`src/rtl/qcl_timer_pkg.sv`:
```
// ---------------------------------------------------------------------------
// qcl_timer_pkg
//   Shared types for the qcl pulse timer: per-channel FSM state and timing
//   mode, plus a small helper that turns the raw mode bit into the enum.
// ---------------------------------------------------------------------------
package qcl_timer_pkg;

    typedef enum logic {
        IDLE = 1'b0,
        RUN  = 1'b1
    } state_e;

    typedef enum logic {
        ONE_SHOT = 1'b0,
        PERIODIC = 1'b1
    } mode_e;

    function automatic mode_e to_mode(input logic periodic);
        return periodic ? PERIODIC : ONE_SHOT;
    endfunction

endpackage : qcl_timer_pkg

```
`src/rtl/qcl_pulse_timer_chan.sv`:
```
// ---------------------------------------------------------------------------
// qcl_pulse_timer_chan
//   One independent delay/pulse timer channel.
//
//   Ports
//     clk_i       rising-edge clock
//     reset_i     asynchronous active-high reset
//     start_i     start strobe; samples cycles_i / periodic_i
//     cycles_i    delay N in cycles (N = 0 is rejected and flagged)
//     periodic_i  0 = one-shot, 1 = periodic
//     cancel_i    abort strobe (start wins when both are high)
//     pulse_o     registered single-cycle expiry pulse
//     restart_o   registered strobe: start accepted while running
//     err_o       registered strobe: start with N = 0
//     state_o     current FSM state (busy == RUN)
//
//   Handshake: start_i/cancel_i are single-cycle strobes with no back
//   pressure; every strobe is acted on in the cycle it is seen and its
//   effect is visible on the outputs in the following cycle.
//
//   Timing: cnt_q holds the number of cycles still to wait before the pulse
//   cycle. A start with N loads N-1, so the cycle in which cnt_q == 0 while
//   RUN is the pulse cycle (t+N). pulse_q is set one cycle early (when
//   cnt_q == 1, or directly at load time when N == 1), which keeps every
//   output registered. Storing N-1 means N = 2^W-1 never overflows.
// ---------------------------------------------------------------------------
module qcl_pulse_timer_chan
    import qcl_timer_pkg::*;
#(
    parameter int cnt_width_p = 16
) (
    input  logic                   clk_i,
    input  logic                   reset_i,
    input  logic                   start_i,
    input  logic [cnt_width_p-1:0] cycles_i,
    input  logic                   periodic_i,
    input  logic                   cancel_i,
    output logic                   pulse_o,
    output logic                   restart_o,
    output logic                   err_o,
    output state_e                 state_o
);

    localparam logic [cnt_width_p-1:0] one_lp = cnt_width_p'(1);

    state_e                 state_q, state_d;
    mode_e                  mode_q, mode_d;
    logic [cnt_width_p-1:0] cnt_q, cnt_d;
    logic [cnt_width_p-1:0] period_q, period_d;
    logic                   pulse_q, pulse_d;
    logic                   restart_q, restart_d;
    logic                   err_q, err_d;

    logic start_ok;
    logic expire;

    // A start with N = 0 is treated as if no start were present.
    assign start_ok = start_i && (cycles_i != '0);
    assign expire   = (state_q == RUN) && (cnt_q == '0);

    // State register (plus all datapath/output registers).
    always_ff @(posedge clk_i or posedge reset_i) begin
        if (reset_i) begin
            state_q   <= IDLE;
            mode_q    <= ONE_SHOT;
            cnt_q     <= '0;
            period_q  <= '0;
            pulse_q   <= 1'b0;
            restart_q <= 1'b0;
            err_q     <= 1'b0;
        end else begin
            state_q   <= state_d;
            mode_q    <= mode_d;
            cnt_q     <= cnt_d;
            period_q  <= period_d;
            pulse_q   <= pulse_d;
            restart_q <= restart_d;
            err_q     <= err_d;
        end
    end

    // Next-state logic.
    always_comb begin
        state_d = state_q;
        if (start_ok) begin
            state_d = RUN;
        end else if (state_q == RUN) begin
            if (cancel_i) begin
                state_d = IDLE;
            end else if (expire && (mode_q == ONE_SHOT)) begin
                state_d = IDLE;
            end
        end
    end

    // Output / datapath next values.
    always_comb begin
        mode_d    = mode_q;
        cnt_d     = cnt_q;
        period_d  = period_q;
        pulse_d   = 1'b0;
        restart_d = 1'b0;
        err_d     = start_i && (cycles_i == '0);
        if (start_ok) begin
            // New timing replaces whatever was running; any pending old
            // pulse is dropped because pulse_d only reflects the new N.
            mode_d    = to_mode(periodic_i);
            period_d  = cycles_i;
            cnt_d     = cycles_i - one_lp;
            pulse_d   = (cycles_i == one_lp);
            restart_d = (state_q == RUN);
        end else if ((state_q == RUN) && !cancel_i) begin
            if (expire) begin
                if (mode_q == PERIODIC) begin
                    cnt_d   = period_q - one_lp;
                    pulse_d = (period_q == one_lp);
                end
            end else begin
                cnt_d   = cnt_q - one_lp;
                pulse_d = (cnt_q == one_lp);
            end
        end else begin
            cnt_d = '0;
        end
    end

    assign pulse_o   = pulse_q;
    assign restart_o = restart_q;
    assign err_o     = err_q;
    assign state_o   = state_q;

endmodule : qcl_pulse_timer_chan

```
`src/rtl/qcl_pulse_timer.sv`:
```
// ---------------------------------------------------------------------------
// qcl_pulse_timer
//   Bank of channels_p fully independent programmable delay timers, each
//   one-shot or periodic, with restart and zero-delay error reporting.
//
//   Ports
//     clk_i       rising-edge clock
//     reset_i     asynchronous active-high reset
//     start_i     [channels_p]            per-channel start strobe
//     cycles_i    [channels_p*cnt_width_p] per-channel delay N,
//                 channel k at [k*cnt_width_p +: cnt_width_p]
//     periodic_i  [channels_p]            per-channel mode at start
//     cancel_i    [channels_p]            per-channel abort strobe
//     pulse_o     [channels_p]            expiry pulse
//     busy_o      [channels_p]            channel is timing
//     restart_o   [channels_p]            start accepted while busy
//     err_o       [channels_p]            start with N = 0
//
//   All outputs come straight from flops inside the channels; busy_o is the
//   decoded channel state register.
// ---------------------------------------------------------------------------
module qcl_pulse_timer
    import qcl_timer_pkg::*;
#(
    parameter int channels_p  = 4,
    parameter int cnt_width_p = 16
) (
    input  logic                              clk_i,
    input  logic                              reset_i,
    input  logic [channels_p-1:0]             start_i,
    input  logic [channels_p*cnt_width_p-1:0] cycles_i,
    input  logic [channels_p-1:0]             periodic_i,
    input  logic [channels_p-1:0]             cancel_i,
    output logic [channels_p-1:0]             pulse_o,
    output logic [channels_p-1:0]             busy_o,
    output logic [channels_p-1:0]             restart_o,
    output logic [channels_p-1:0]             err_o
);

    if (channels_p < 1 || channels_p > 32) begin : g_bad_channels
        $fatal(1, "qcl_pulse_timer: channels_p=%0d out of range 1..32", channels_p);
    end
    if (cnt_width_p < 1) begin : g_bad_width
        $fatal(1, "qcl_pulse_timer: cnt_width_p=%0d must be >= 1", cnt_width_p);
    end

    state_e chan_state [channels_p];

    for (genvar k = 0; k < channels_p; k++) begin : g_chan
        qcl_pulse_timer_chan #(
            .cnt_width_p (cnt_width_p)
        ) u_chan (
            .clk_i      (clk_i),
            .reset_i    (reset_i),
            .start_i    (start_i[k]),
            .cycles_i   (cycles_i[k*cnt_width_p +: cnt_width_p]),
            .periodic_i (periodic_i[k]),
            .cancel_i   (cancel_i[k]),
            .pulse_o    (pulse_o[k]),
            .restart_o  (restart_o[k]),
            .err_o      (err_o[k]),
            .state_o    (chan_state[k])
        );
        assign busy_o[k] = (chan_state[k] == RUN);
    end

`ifndef SYNTHESIS
    always @(posedge clk_i) begin
        for (int k = 0; k < channels_p; k++) begin
            if (!reset_i && restart_o[k]) begin
                $warning("qcl_pulse_timer: channel %0d restarted while busy", k);
            end
        end
    end
`endif

endmodule : qcl_pulse_timer

```
`config.mk`:
```
export PLATFORM = asap7
export DESIGN_NAME = qcl_pulse_timer
export DESIGN_NICKNAME = d
export VERILOG_FILES = /design/src/rtl/qcl_timer_pkg.sv /design/src/rtl/qcl_pulse_timer_chan.sv /design/src/rtl/qcl_pulse_timer.sv
export SDC_FILE = /design/constraint.sdc
export NUM_CORES = 1
export LEC_CHECK = 0
export BUFFER_PORTS_ARGS = -buffer_cell BUFx2_ASAP7_75t_R
export CAP_MARGIN = 20
export CORE_ASPECT_RATIO = 0.9
export CORE_MARGIN = 1
export CORE_UTILIZATION = 25
export CORNER = WC
export CTS_CLUSTER_SIZE = 25
export DETAILED_ROUTE_END_ITERATION = 10
export PLACE_DENSITY = 0.43
export SLEW_MARGIN = 5
export SYNTH_ARGS = -nofsm -noshare
export SYNTH_HDL_FRONTEND = slang
export SYNTH_HIERARCHICAL = 1
export SYNTH_MINIMUM_KEEP_SIZE = 0
export SYNTH_SLANG_ARGS = --single-unit
```
`constraint.sdc`:
```
# times in ps, capacitances in fF
create_clock -name clk_i -period 653 [get_ports clk_i]
set_clock_uncertainty 15 [all_clocks]
set_input_delay 130.6 -clock clk_i [delete_from_list [all_inputs] [get_ports clk_i]]
set_output_delay 130.6 -clock clk_i [all_outputs]
set_load 10 [all_outputs]
```
==> results.md, run 1 <==
- The run finished with clean final reports.
- For this run, the total global-route usage over all layers was measured as approximately 6.5%.
- The register clock-pin slew on the reported worst setup and hold paths is 20 ps.
- The post-cts gate resize count is 0.
- The worst setup path is launched from a register.
- STA classifies the critical path endpoint as a primary output.
- Cells fill 28.8% of the core in the end.
- The peak fanout along the critical path is 6.
- At the worst endpoint, the arrival time is 381 ps.
- Setup violations remaining at the end of the flow were counted as 0.
- The cts-stage hold buffer count is 0.
- The synthesized netlist contains 27 unique library cells.
- Counting the fill cells in the layout gives between 2000 and 3000.
- Detailed placement ended at an HPWL of around 3 mm.
- The core region is 616 sq um.
- Summed over all failing endpoints, the final setup total negative slack is 0 ps.
- Prior to clock tree synthesis, the placed netlist has a worst setup slack of 61.9 ps.
- The number of clock buffers added by TritonCTS is 17.
- The final wirelength is about 3.9 mm.
- The die area is 726 sq um.
- The share of synthesized cell area in and, or, nand and nor gates is 25.0%.
- Setup slack closes at 127 ps.
- Routability-driven placement finished with a final weighted congestion of about 0.55.
- Summing the areas of all xor and xnor instances in the mapped netlist gives 14.9% of the synthesized area.
- The area growth from synthesis to layout is 14.2%.
- Entering global routing, the biggest net connects 38 pins.
- The number of clock sinks is 148.
- The die span in y is around 26 microns.
- The number of buffers and inverters on the critical path is 2.
- The count of final hold-check violations is 0.
- The number of cells produced by synthesis is ~1100.
- Setup repair after global routing left no endpoint under its margin.
- The final critical path time including I/O delays and setup is 526 ps.
- In the final layout, the share of cells above drive strength 1 is about two fifths.
- The total DRC errors in the routed layout is 0.
- The relative slew slack is 18.9%.
- The largest stage delay on the critical path is 116 ps.
- The wire length of the first global-routing pass is 5.88 mm.
- The critical-path cell with the highest stage delay is DFFASRHQNx1.
- The detail-routed via count per cell is 7.48.
- The total number of yosys warnings is 36.
- Row generation in the floorplan step produced just under 90 rows.
- After detailed routing, the average wire length per cell comes to around 2.5 microns.
- The violation count after the first detailed-route iteration is 199.
- Static timing analysis puts the maximum clock frequency at 1900 MHz.
- At the pin with the least slew margin, the transition time is 259 ps.
- The number of pins with negative max-slew slack in the final report came to 0.
- IR analysis of the VDD net gives a maximum drop of around 1.6 mV.
- For this block, the via count after detailed routing is 11400.
- The first detailed-routing pass ran for 4 iterations.
- Summing the areas of all compound-gate instances in the mapped netlist gives 18.1% of the synthesized area.
- Summing the areas of all fa, ha and maj instances in the mapped netlist gives 0% of the synthesized area.
- Clock latency on the worst-skew pair, taken at its later pin, is 120 ps.
- The total number of H-tree levels is 4.
- Setup slack on the worst reg-to-reg path comes out at 147 ps.
- The power per unit of standard cell area is 3420 mW/mm^2.
- Summed over all layers, the global routing overflow is 0.
- The min-delay analysis places its worst path in the category input port to register.
- The count of nets left with antenna violations once routing finished came out at 0.
- After synthesis the netlist holds a flip-flop and latch count of 148.
- The total number of nets in the final design is 1368.
- The fraction of the cycle the final worst path needs is between 80% and 90%.
- The leakage power of the design is 1650 nW.
- The post-CTS setup buffer count is 0.
- Input and output buffers added on the ports amount to 93.
- In this design, the largest share of critical-path delay is due to buffers and inverters.
- The initial utilization of the core area, before any placement, comes to 25.2%.
- The number of antenna diodes in the final layout is 0.
- After synthesis, flip-flops and latches occupy 36.1% of the total area.
- The tool flagged a number of max-cap violations equal to 0.
- The TritonCTS clock tree is built.
- The tree is rooted in a BUFx8.
- 94 I/O pins were placed.
- The clock passes through at most 2 buffers.
- Averaged over all synthesized cells, the footprint is 0.144 sq um.
- The combinational family with the most area after synthesis is simple AND/OR/NAND/NOR gates.
- The netlist area before placement is 155 sq um.
- The number of global-route vias before repair is 10100.
- Traced cell by cell, the critical path runs through INVx1, BUFx2.
- The floorplan step set the die width to approximately 28 microns.
- The worst setup path is of the register to primary output kind.
- At the worst endpoint, the required time is 507 ps.
stage by stage:
stage | area [sq um] | hold WS (ps) | power, W | instances
after floorplan | 162 | 94.4 | 0.000325 | 1224
after global routing | 177 | 21.3 | 0.000631 | 1521
final | 177 | 29.9 | 0.000607 | 1521
after global placement | 171 | 100 | 0.000351 | 1489
after detailed placement | 171 | 99.8 | 0.000350 | 1489
after CTS | 177 | 22.2 | 0.000613 | 1521
cells in the mapped netlist (all sizes together):
| cell type | count | area (sq um) |
|---|---|---|
| AND2 | 52 | 4.78 |
| AND3 | 60 | 5.25 |
| AND4 | 56 | 5.72 |
| AND5 | 44 | 5.13 |
| AO21 | 24 | 2.10 |
| AO22 | 24 | 3.15 |
| AO32 | 28 | 3.27 |
| AOI21 | 32 | 3.73 |
| BUF | 72 | 6.53 |
| DFFASRHQN | 148 | 56.1 |
| INV | 60 | 2.62 |
| NAND2 | 76 | 6.88 |
| NAND3 | 12 | 1.92 |
| NOR2 | 8 | 0.700 |
| OA21 | 96 | 9.80 |
| OA211 | 36 | 4.20 |
| OAI21 | 16 | 1.87 |
| OR2 | 20 | 1.75 |
| OR3 | 24 | 2.10 |
| OR4 | 36 | 3.67 |
| OR5 | 8 | 0.933 |
| TIEHI | 4 | 0.175 |
| XNOR2 | 144 | 23.1 |
routing by layer:
layer  up-vias  share of wire (%)  routed length [microns]  GRT usage, %
M1        4195                  -                        -             -
M2        6576                 45                     1730          16.4
M3         527                 46                     1770          11.7
M4          83                7.0                      272          1.99
M5           0                2.5                       96          1.85
M6           0                  0                        0             0
M7           -                  0                        0             0
path summary, 6_finish.rpt:
path / end / cells after the start / from
hold reg to reg: g_chan[3].u_chan/period_q[7] / 2 / g_chan[3].u_chan/period_q[7]
max in group asynchronous: g_chan[2].u_chan/cnt_q[2] / 3 / reset_i
setup reg to reg: g_chan[2].u_chan/cnt_q[15] / 5 / g_chan[2].u_chan/cnt_q[0]
min in group asynchronous: g_chan[0].u_chan/cnt_q[12] / 2 / reset_i
hold / removal: g_chan[1].u_chan/mode_q / 2 / periodic_i[1]
setup / recovery: busy_o[3] / 2 / g_chan[3].u_chan/state_o
sequential cells by signal, summed over array words and instances (netlist names):
signal and cells:
g_chan.u_chan/state_o 4, g_chan.u_chan/period_q 64, g_chan.u_chan/err_o 4, g_chan.u_chan/restart_o 4
g_chan.u_chan/cnt_q 64, g_chan.u_chan/pulse_o 4, g_chan.u_chan/mode_q 4
cell families after synthesis:
logic type             Yosys count
AO/OA/AOI/OAI                  256
XOR/XNOR                       144
buffers and inverters          132
flip-flops                     148
other                            4
AND/OR/NAND/NOR                396
cells in the final DEF, fill, tap and decap left out, types with 12 or more instances in the layout:
cell and count:
AND2x2 48, AND3x1 60, AND4x1 56, AND5x1 44
AO21x1 24, AO22x1 24, AO32x1 28, AOI21x1 32
BUFx16f 16, BUFx2 114, DFFASRHQNx1 148, INVx1 56
NAND2x1 72, NAND3x1 12, OA211x2 36, OA21x2 96
OAI21x1 16, OR2x2 20, OR3x1 24, OR4x1 36
TIEHIx1 148, XNOR2x2 144
layout make-up:
type	instances	area [sq um]	share of cell area, %
tap	218	6.36	3.58
clock buffer	22	6.04	3.40
clock inverter	10	0.875	0.493
tie	148	6.47	3.65
inverter	60	2.68	1.51
multi-input combinational	796	90.0	50.7
timing repair buffer	119	8.92	5.03
sequential	148	56.1	31.6
power breakdown:
group          total (W)  internal, W  switching (W)
logic           0.000139    0.0000722      0.0000652
registers       0.000209     0.000185      0.0000241
clock network   0.000259     0.000160      0.0000996
Power figures use the tool's default switching activity.
==> inputs of run 2 (changes only) <==
Settings changed: PLACE_DENSITY 0.43 to 0.44.
Clock period 653 ps to 423 ps, I/O delays scaled along.
==> results.md, run 2 (synthesized netlist as in run 1, its figures left out) <==
- Among the stages of the critical path, the cell type that occurs most often is BUFx6f.
- The worst path required time is 514 ps (+6 ps).
- The power per unit of standard cell area is 4790 mW/mm^2 (+40%).
- The leakage power of the design came to 2220 nW (+34%).
- The number of pins with negative max-slew slack in the final report was 0 (unchanged).
- Setup repair after global routing could not meet its margin everywhere.
- The number of buffers and inverters on the critical path was 2 (unchanged).
- The library cell used most frequently in the layout, excluding fill and tap cells, is BUFx2.
- The detail-routed via count per cell was 6.88 (-8.0%).
- The min-delay analysis places its worst path in the category input port to register.
- The number of setup violations in the final report is 17 (+17).
- The final core utilization is 34.2% (+5.4 points).
- The flop-to-flop setup slack came to -9 ps (-156 ps).
- The achievable clock frequency is roughly 2300 MHz.
- The total number of H-tree levels was 4 (unchanged).
- The final design instance area without fill is 211 sq um (+19%).
- The overall fraction of global-route tracks in use is 6.79% (+0.30 points).
- The hold slack is 11.7 ps (-18.2 ps).
- The count of standard-cell rows is 87 (unchanged).
- The TritonCTS clock tree is built.
- The relative slew slack is 19.7% (+0.79 points).
- After layout, the minimum clock period comes to 432 ps.
- The violation count after the first detailed-route iteration was 272 (+37%).
- The count of final hold-check violations is 0 (unchanged).
- The critical setup path kind is register to register.
- The number of buffers added by the clock tree synthesis step is 17 (unchanged).
- In the layout the commonest cells are 365 x BUFx2, 148 x DFFASRHQNx1, 148 x TIEHIx1.
- The fraction of the cycle the final worst path needs is 102%.
- STA classifies the critical path startpoint as a register.
- The setup total negative slack is -61.1 ps (-61.1 ps).
- The tree is rooted in a BUFx8.
- The antenna diode count is 0 (unchanged).
- The routed length per instance is 2.24 microns (-12%).
- The number of clock sinks is 148 (unchanged).
- The maximum resistive drop on vdd is 2.16 mV (+35%).
- The boundary pin count was 94 (unchanged).
- The transition time at the pin with the least slew margin is 257 ps (-2.54 ps).
- The wire length of the first global-routing pass came to 6.19 mm (+5.2%).
- The pin count of the biggest net entering global routing was 38 (unchanged).
- For this design, the slowest cell found on the critical path is DFFASRHQNx1.
- The capturing element type of the critical path is a register.
- The quantity of I/O buffers inserted on ports was 93 (unchanged).
- The largest stage delay on the critical path is 103 ps (-13 ps).
- The count of nets left with antenna violations after detail routing is 0 (unchanged).
- The setup slack after layout was -9.39 ps (-136 ps).
- The final wirelength is 4.13 mm (+6.7%).
- The signal on the critical path passes through AND4x1, BUFx6f, BUFx6f, AND3x1, XNOR2x2, AO22x1, AO32x1.
- The sum of M4 wire segment lengths after detailed routing is 232 microns (-15%).
- The largest registers in the layout are g_chan.u_chan/cnt_q (64), g_chan.u_chan/period_q (64).
- The routability congestion estimate was 0.557 (+1.8%).
- The die span in y is 25.7 microns (unchanged).
- The arrival time of the worst setup path is 523 ps (+142 ps).
- The peak fanout along the critical path is 5 (-1).
- The worst setup timing slack at the placement stage was -62.4 ps (-124 ps).
- The register clock-pin slew on the reported worst setup and hold paths is 21 ps (about the same).
- The checks that failed: setup timing.
- The clock latency on the worst-skew pair was 124 ps (+4 ps).
- The global route total overflow is 0 (unchanged).
- The post-synthesis to final-layout area growth is 35.6%.
- The number of global-route vias before repair is 11400 (+13%).
- The width of the die is 28.3 microns (unchanged).
- The run finished, with violations left.
- The number of buffers between clock root and the deepest sink is 2 (unchanged).
- The routed length on M3 is 1.91 mm (+8.2%).
- The detailed-routing wirelength on M2 came to 1.89 mm (+9.1%).
- The total via count in the routed design came to 12700 (+11%).
- The number of iterations in the first detailed-routing pass is 4 (unchanged).
- The total number of nets in the final design is 1689 (+23%).
- The die area is 726 sq um (unchanged).
- The fraction of layout instances using a drive strength above 1 is 54.3% (+15 points).
- The starting density of the core was 25.2% (unchanged).
- The total DRC errors in the routed layout was 0 (unchanged).
- In this design, the largest share of critical-path delay is due to flip-flops.
- The cell area after placement is 193 sq um (+13%).
- The number of max-cap violations came to 0 (unchanged).
- The area inside the core boundary is 616 sq um (unchanged).
- The sum of net half-perimeters after detailed placement is 3.18 mm (+8.6%).
==> run 2: final timing paths <==
kind,endpoint,from,cells past startpoint
setup / recovery,g_chan[3].u_chan/cnt_q[9],g_chan[3].u_chan/cnt_q[3],7
hold / removal,g_chan[1].u_chan/state_o,cancel_i[1],4
setup reg to reg,g_chan[3].u_chan/cnt_q[9],g_chan[3].u_chan/cnt_q[3],7
hold reg to reg,g_chan[3].u_chan/period_q[14],g_chan[3].u_chan/period_q[14],2
max in group asynchronous,g_chan[0].u_chan/cnt_q[14],reset_i,4
min in group asynchronous,g_chan[3].u_chan/period_q[8],reset_i,3
==> run 2: per-stage QoR <==
stage          cells  total power [W]
3_3_place_gp    1755         0.000586
6_report        1842          0.00101
2_1_floorplan   1224         0.000504
4_1_cts         1813          0.00100
3_5_place_dp    1755         0.000586
5_1_grt         1842          0.00105
==> run 2: cell type report <==
cell class,instances,area [sq um]
repair buffers,439,35.8
tie cells,148,6.47
flip-flops and latches,148,56.1
inverters,60,2.76
clock buffers,18,5.51
well taps,218,6.36
fillers,2932,406
multi-input cells,797,95.6
clock inverters,14,2.26
==> run 2: timing repair <==
action,CTS,global route
setup buffers,13,21
endpoints found under the hold margin,24,3
hold buffers,13,3
gates resized for setup,30,56
endpoints found under the setup margin,42,60
pin swaps,10,60
cloned,1,5
==> run 2: power by group <==
group          switching [W]  internal (W)
Sequential         0.0000194      0.000285
Clock               0.000166      0.000236
Combinational       0.000141      0.000160
==> run 2: worst register-to-register path, stage delays in order, from the launching register on <==
cell and delay [ps]:
DFFASRHQNx1 103, AND4x1 64, BUFx6f 37, BUFx6f 26, AND3x1 37, XNOR2x2 53, AO22x1 39, AO32x1 47
==> run 2: routing by layer <==
metal	vias to the layer above	GRT usage (%)	share of wire, %
M3	520	12.4	46
M1	4834	-	-
M4	81	1.88	5.6
M6	0	0	0
M2	7243	17.3	46
M5	0	1.74	2.2
M7	-	0	0
==> inputs of run 3 (changes only) <==
Settings changed: HOLD_SLACK_MARGIN set to 12.0, SYNTH_HIERARCHICAL 1 to not set, SYNTH_MINIMUM_KEEP_SIZE 0 to not set.
==> results.md, run 3 <==
- The flow ran to the end, but the final reports show violations.
- The checks that failed: setup timing.
- The multi-input gate area in the final layout is 91.1 sq um (-4.7%).
- The most common cell after layout, fill and taps aside is BUFx2.
- The TritonCTS clock tree is built.
- The routability congestion estimate is 0.555 (-0.39%).
- The register area share after synthesis is 37.1% (+1.0 points).
- The area inside the core boundary is 601 sq um (-2.6%).
- The number of pins with negative max-slew slack in the final report came to 0 (unchanged).
- The critical register-to-register path endpoint is g_chan[2].u_chan.cnt_q[11].
- The flop-to-flop setup slack is -32 ps (-23 ps).
- The largest stage delay on the critical path is 101 ps (-2 ps).
- The origin of the worst min-delay path is cycles_i[41].
- The worst hold endpoint is g_chan[2].u_chan.period_q[9].
- The primary flip-flop cell chosen by synthesis mapping is DFFASRHQNx1.
- The number of buffers and inverters on the critical path is 1 (-1).
- The cell accounting for the most synthesized area is DFFASRHQNx1.
- The final critical path time including I/O delays and setup is 455 ps (+22.5 ps).
- The power per unit of standard cell area came to 4830 mW/mm^2 (+0.81%).
- The area share of the largest cell type after synthesis was 37.1% (+1.0 points).
- The count of standard-cell rows is 86 (-1.1%).
- The wire length of the first global-routing pass came to 6.06 mm (-2.0%).
- The relative slew slack came to 63.3% (+44 points).
- The cell area after placement was 192 sq um (-0.66%).
- The maximum resistive drop on vdd is 2.68 mV (+24%).
- The width of the die was 27.9 microns (-1.3%).
- The achievable clock frequency is 2200 MHz (-5.0%).
- The worst setup timing slack at the placement stage is -99.8 ps (-37.4 ps).
- The count of nets left with antenna violations after detail routing was 0 (unchanged).
- The total via count in the routed design came to 12300 (-2.9%).
- The fraction of registers with async set/reset is 100% (unchanged).
- The final design instance area without fill was 208 sq um (-1.3%).
- Setup repair after global routing could not meet its margin everywhere.
- The area used by sequential logic in the layout came to 56.1 sq um (unchanged).
- The critical path goes through AND5x1, AND5x2, NAND2x1, OR4x1, BUFx6f, AO32x1.
- The count of final hold-check violations is 0 (unchanged).
- The synthesized area per cell is 0.142 sq um (-1.6%).
- The logic gate share of total power is 28.6% (-1.4 points).
- Leaving out fill and tap cells, the most frequent cells in the layout are 419 x BUFx2, 148 x DFFASRHQNx1, 148 x TIEHIx1.
- The fraction of layout instances using a drive strength above 1 is 56.2% (+1.9 points).
- The worst setup path is of the register to register kind.
- The post-route non-filler standard cell count is 1875 (+1.8%).
- The setup total negative slack came to -646 ps (-585 ps).
- The path type of the worst min-delay path is input port to register.
- The total number of nets in the final design is 1724 (+2.1%).
- In this run the clock root is driven by a BUFx8.
- The transition time at the pin with the least slew margin was 118 ps (-139 ps).
- The pin count of the biggest net entering global routing is 42 (+11%).
- The number of buffers added by the clock tree synthesis step is 17 (unchanged).
- The number of cells produced by synthesis is 1067 (-1.2%).
- The register clock-pin slew on the reported worst setup and hold paths is 24 ps (+2 ps).
- The worst setup path is launched from a register.
- The number of instances on the worst hold path is 3 (-1).
- The final-layout fill cell count came to 2989 (+1.9%).
- By instance count, the leading cell after synthesis is DFFASRHQNx1.
- The peak fanout along the critical path is 9 (+4).
- The power spent charging and discharging nets is 0.000318 W (-2.7%).
- The overall fraction of global-route tracks in use was 6.88% (+0.091 points).
- The largest registers in the layout are g_chan.u_chan.cnt_q (64), g_chan.u_chan.period_q (64).
- The setup slack after layout is -31.9 ps (-22.5 ps).
- The starting density of the core came to 25.2% (-0.052 points).
- The worst path required time is 512 ps (-2 ps).
- The total DRC errors in the routed layout is 0 (unchanged).
- Ranked by total cell area, the synthesized netlist is headed by DFFASRHQNx1 37%, XNOR2x2 13%, OA21x2 7.4%.
- The sum of net half-perimeters after detailed placement is 3.08 mm (-3.0%).
- The fraction of the cycle the final worst path needs is 108% (+5.3 points).
- The total number of H-tree levels is 4 (unchanged).
- The start of the worst register-to-register path is g_chan[2].u_chan.cnt_q[10].
- The number of iterations in the first detailed-routing pass is 4 (unchanged).
- The capturing element type of the critical path is a register.
- The cell count after placement came to 1769 (+0.80%).
- The clock latency on the worst-skew pair was 121 ps (-3 ps).
- The number of cells traversed by the worst register-to-register path was 6 (-1).
- The number of flip-flops and latches in the synthesized netlist is 148 (unchanged).
- The detail-routed via count per cell is 6.57 (-4.6%).
- The total number of yosys warnings is 1 (-97%).
- The cell internal power dissipation is 0.000685 W (+0.61%).
- The number of global-route vias before repair is 11400 (-0.25%).
- The violation count after the first detailed-route iteration came to 262 (-3.7%).
- The routed length per instance was 2.09 microns (-6.6%).
- The final wirelength is 3.92 mm (-4.9%).
- On the critical path the largest part of the delay comes from simple AND/OR/NAND/NOR gates.
- The clock power share is 41.1% (+1.2 points).
- The netlist area before placement is 151 sq um (-2.8%).
- The number of max-cap violations came to 0 (unchanged).
- The number of buffers between clock root and the deepest sink is 2 (unchanged).
- The critical-path cell with the highest stage delay is DFFASRHQNx1.
- The die span in y is 25.3 microns (-1.3%).
- The quantity of I/O buffers inserted on ports is 93 (unchanged).
- The die area is 707 sq um (-2.6%).
- The boundary pin count is 94 (unchanged).
- The net switching share of the total power is 31.7% (-0.72 points).
- The leakage power of the design is 2230 nW (+0.41%).
- The arrival time of the worst setup path was 544 ps (+21 ps).
- By count the netlist is led by 148 x DFFASRHQNx1, 118 x XNOR2x2, 110 x OA21x2, 101 x NAND2x1, 71 x BUFx2.
- The number of clock sinks is 148 (unchanged).
- Relative to the synthesized area, the layout overhead comes to 37.7%.
- The number of setup violations in the final report was 51 (+34).
- The antenna diode count was 0 (unchanged).
- The share of power burned in registers came to 30.3% (+0.2 points).
- The global route total overflow is 0 (unchanged).
- The distinct cell type count after synthesis is 34 (+26%).
[run 3: cell types whose count changed after synthesis, sizes merged, moves of 12 or more]
cell | before | now
AND5 | 44 | 20
NAND2 | 76 | 101
OA211 | 36 | 22
OR4 | 36 | 19
XNOR2 | 144 | 119
OA21 | 96 | 110
OR2 | 20 | 32
AO22 | 24 | 4
XOR2 | 0 | 17
[run 3: cell type report]
class	instances	share of cell area, %
Tap cell	216	3.03
Clock buffer	19	2.75
Inverter	50	1.11
Multi-Input combinational cell	793	43.8
Sequential cell	148	26.9
Timing Repair Buffer	488	18.3
Clock inverter	13	0.980
Tie cell	148	3.11
[run 3: power by group through the flow]
stage	Sequential (W)	Combinational (W)	Clock [W]
3_3_place_gp	0.000310	0.000270	0
4_1_cts	0.000305	0.000285	0.000422
6_report	0.000305	0.000288	0.000413
2_1_floorplan	0.000322	0.000178	0
3_5_place_dp	0.000310	0.000270	0
5_1_grt	0.000307	0.000303	0.000435
[run 3: tightest hold or removal path, stage by stage]
cell    delay [ps]
BUFx2           24
BUFx2           33
OA21x2          36
[run 3: cells by family (layout without fill, tap and decap cells)]
family / count (synthesis) / after routing / synth area share (%)
compound gates: 258 / 258 / 18.5
other cells: 1 / 148 / 0.0289
buf+inv: 125 / 570 / 5.18
flops: 148 / 148 / 37.1
simple gates: 399 / 399 / 24.7
xor+xnor: 136 / 136 / 14.4
[run 3: what timing repair did]
| action | CTS | global route |
|---|---|---|
| gates cloned | 0 | 0 |
| endpoints found under the hold margin | 82 | 2 |
| pin swaps | 63 | 29 |
| endpoints found under the setup margin | 68 | 78 |
| gates resized for setup | 64 | 29 |
| hold buffers | 51 | 2 |
| setup buffers | 14 | 7 |
[run 3: worst max path at each step]
stage | start | to | slack (ps) | cells past startpoint
after floorplan | cycles_i[0] | g_chan[0].u_chan.cnt_q[14] | -96 | 8
after global placement | cycles_i[0] | g_chan[0].u_chan.period_q[9] | -97 | 8
after detailed placement | cycles_i[0] | g_chan[0].u_chan.period_q[9] | -100 | 8
after CTS | g_chan[0].u_chan.cnt_q[6] | g_chan[0].u_chan.cnt_q[7] | -27 | 7
after global routing | g_chan[0].u_chan.cnt_q[6] | g_chan[0].u_chan.cnt_q[14] | -40 | 7
final | g_chan[2].u_chan.cnt_q[10] | g_chan[2].u_chan.cnt_q[11] | -32 | 6
[run 3: per-layer routing]
layer  global-route usage (%)  wire [microns]
M2                       17.6            1800
M3                       12.6            1790
M4                       1.83             235
M5                       1.81              90
M6                          0               1
M7                          0               0
[run 3: through the flow]
step           hold WS (ps)  total power [W]  utilization [%]
2_1_floorplan          70.2         0.000501                -
3_3_place_gp           97.6         0.000581             32.0
3_5_place_dp           96.7         0.000580             32.0
4_1_cts                12.1          0.00101             34.4
5_1_grt                13.1          0.00104             34.7
6_report               18.7          0.00101             34.7
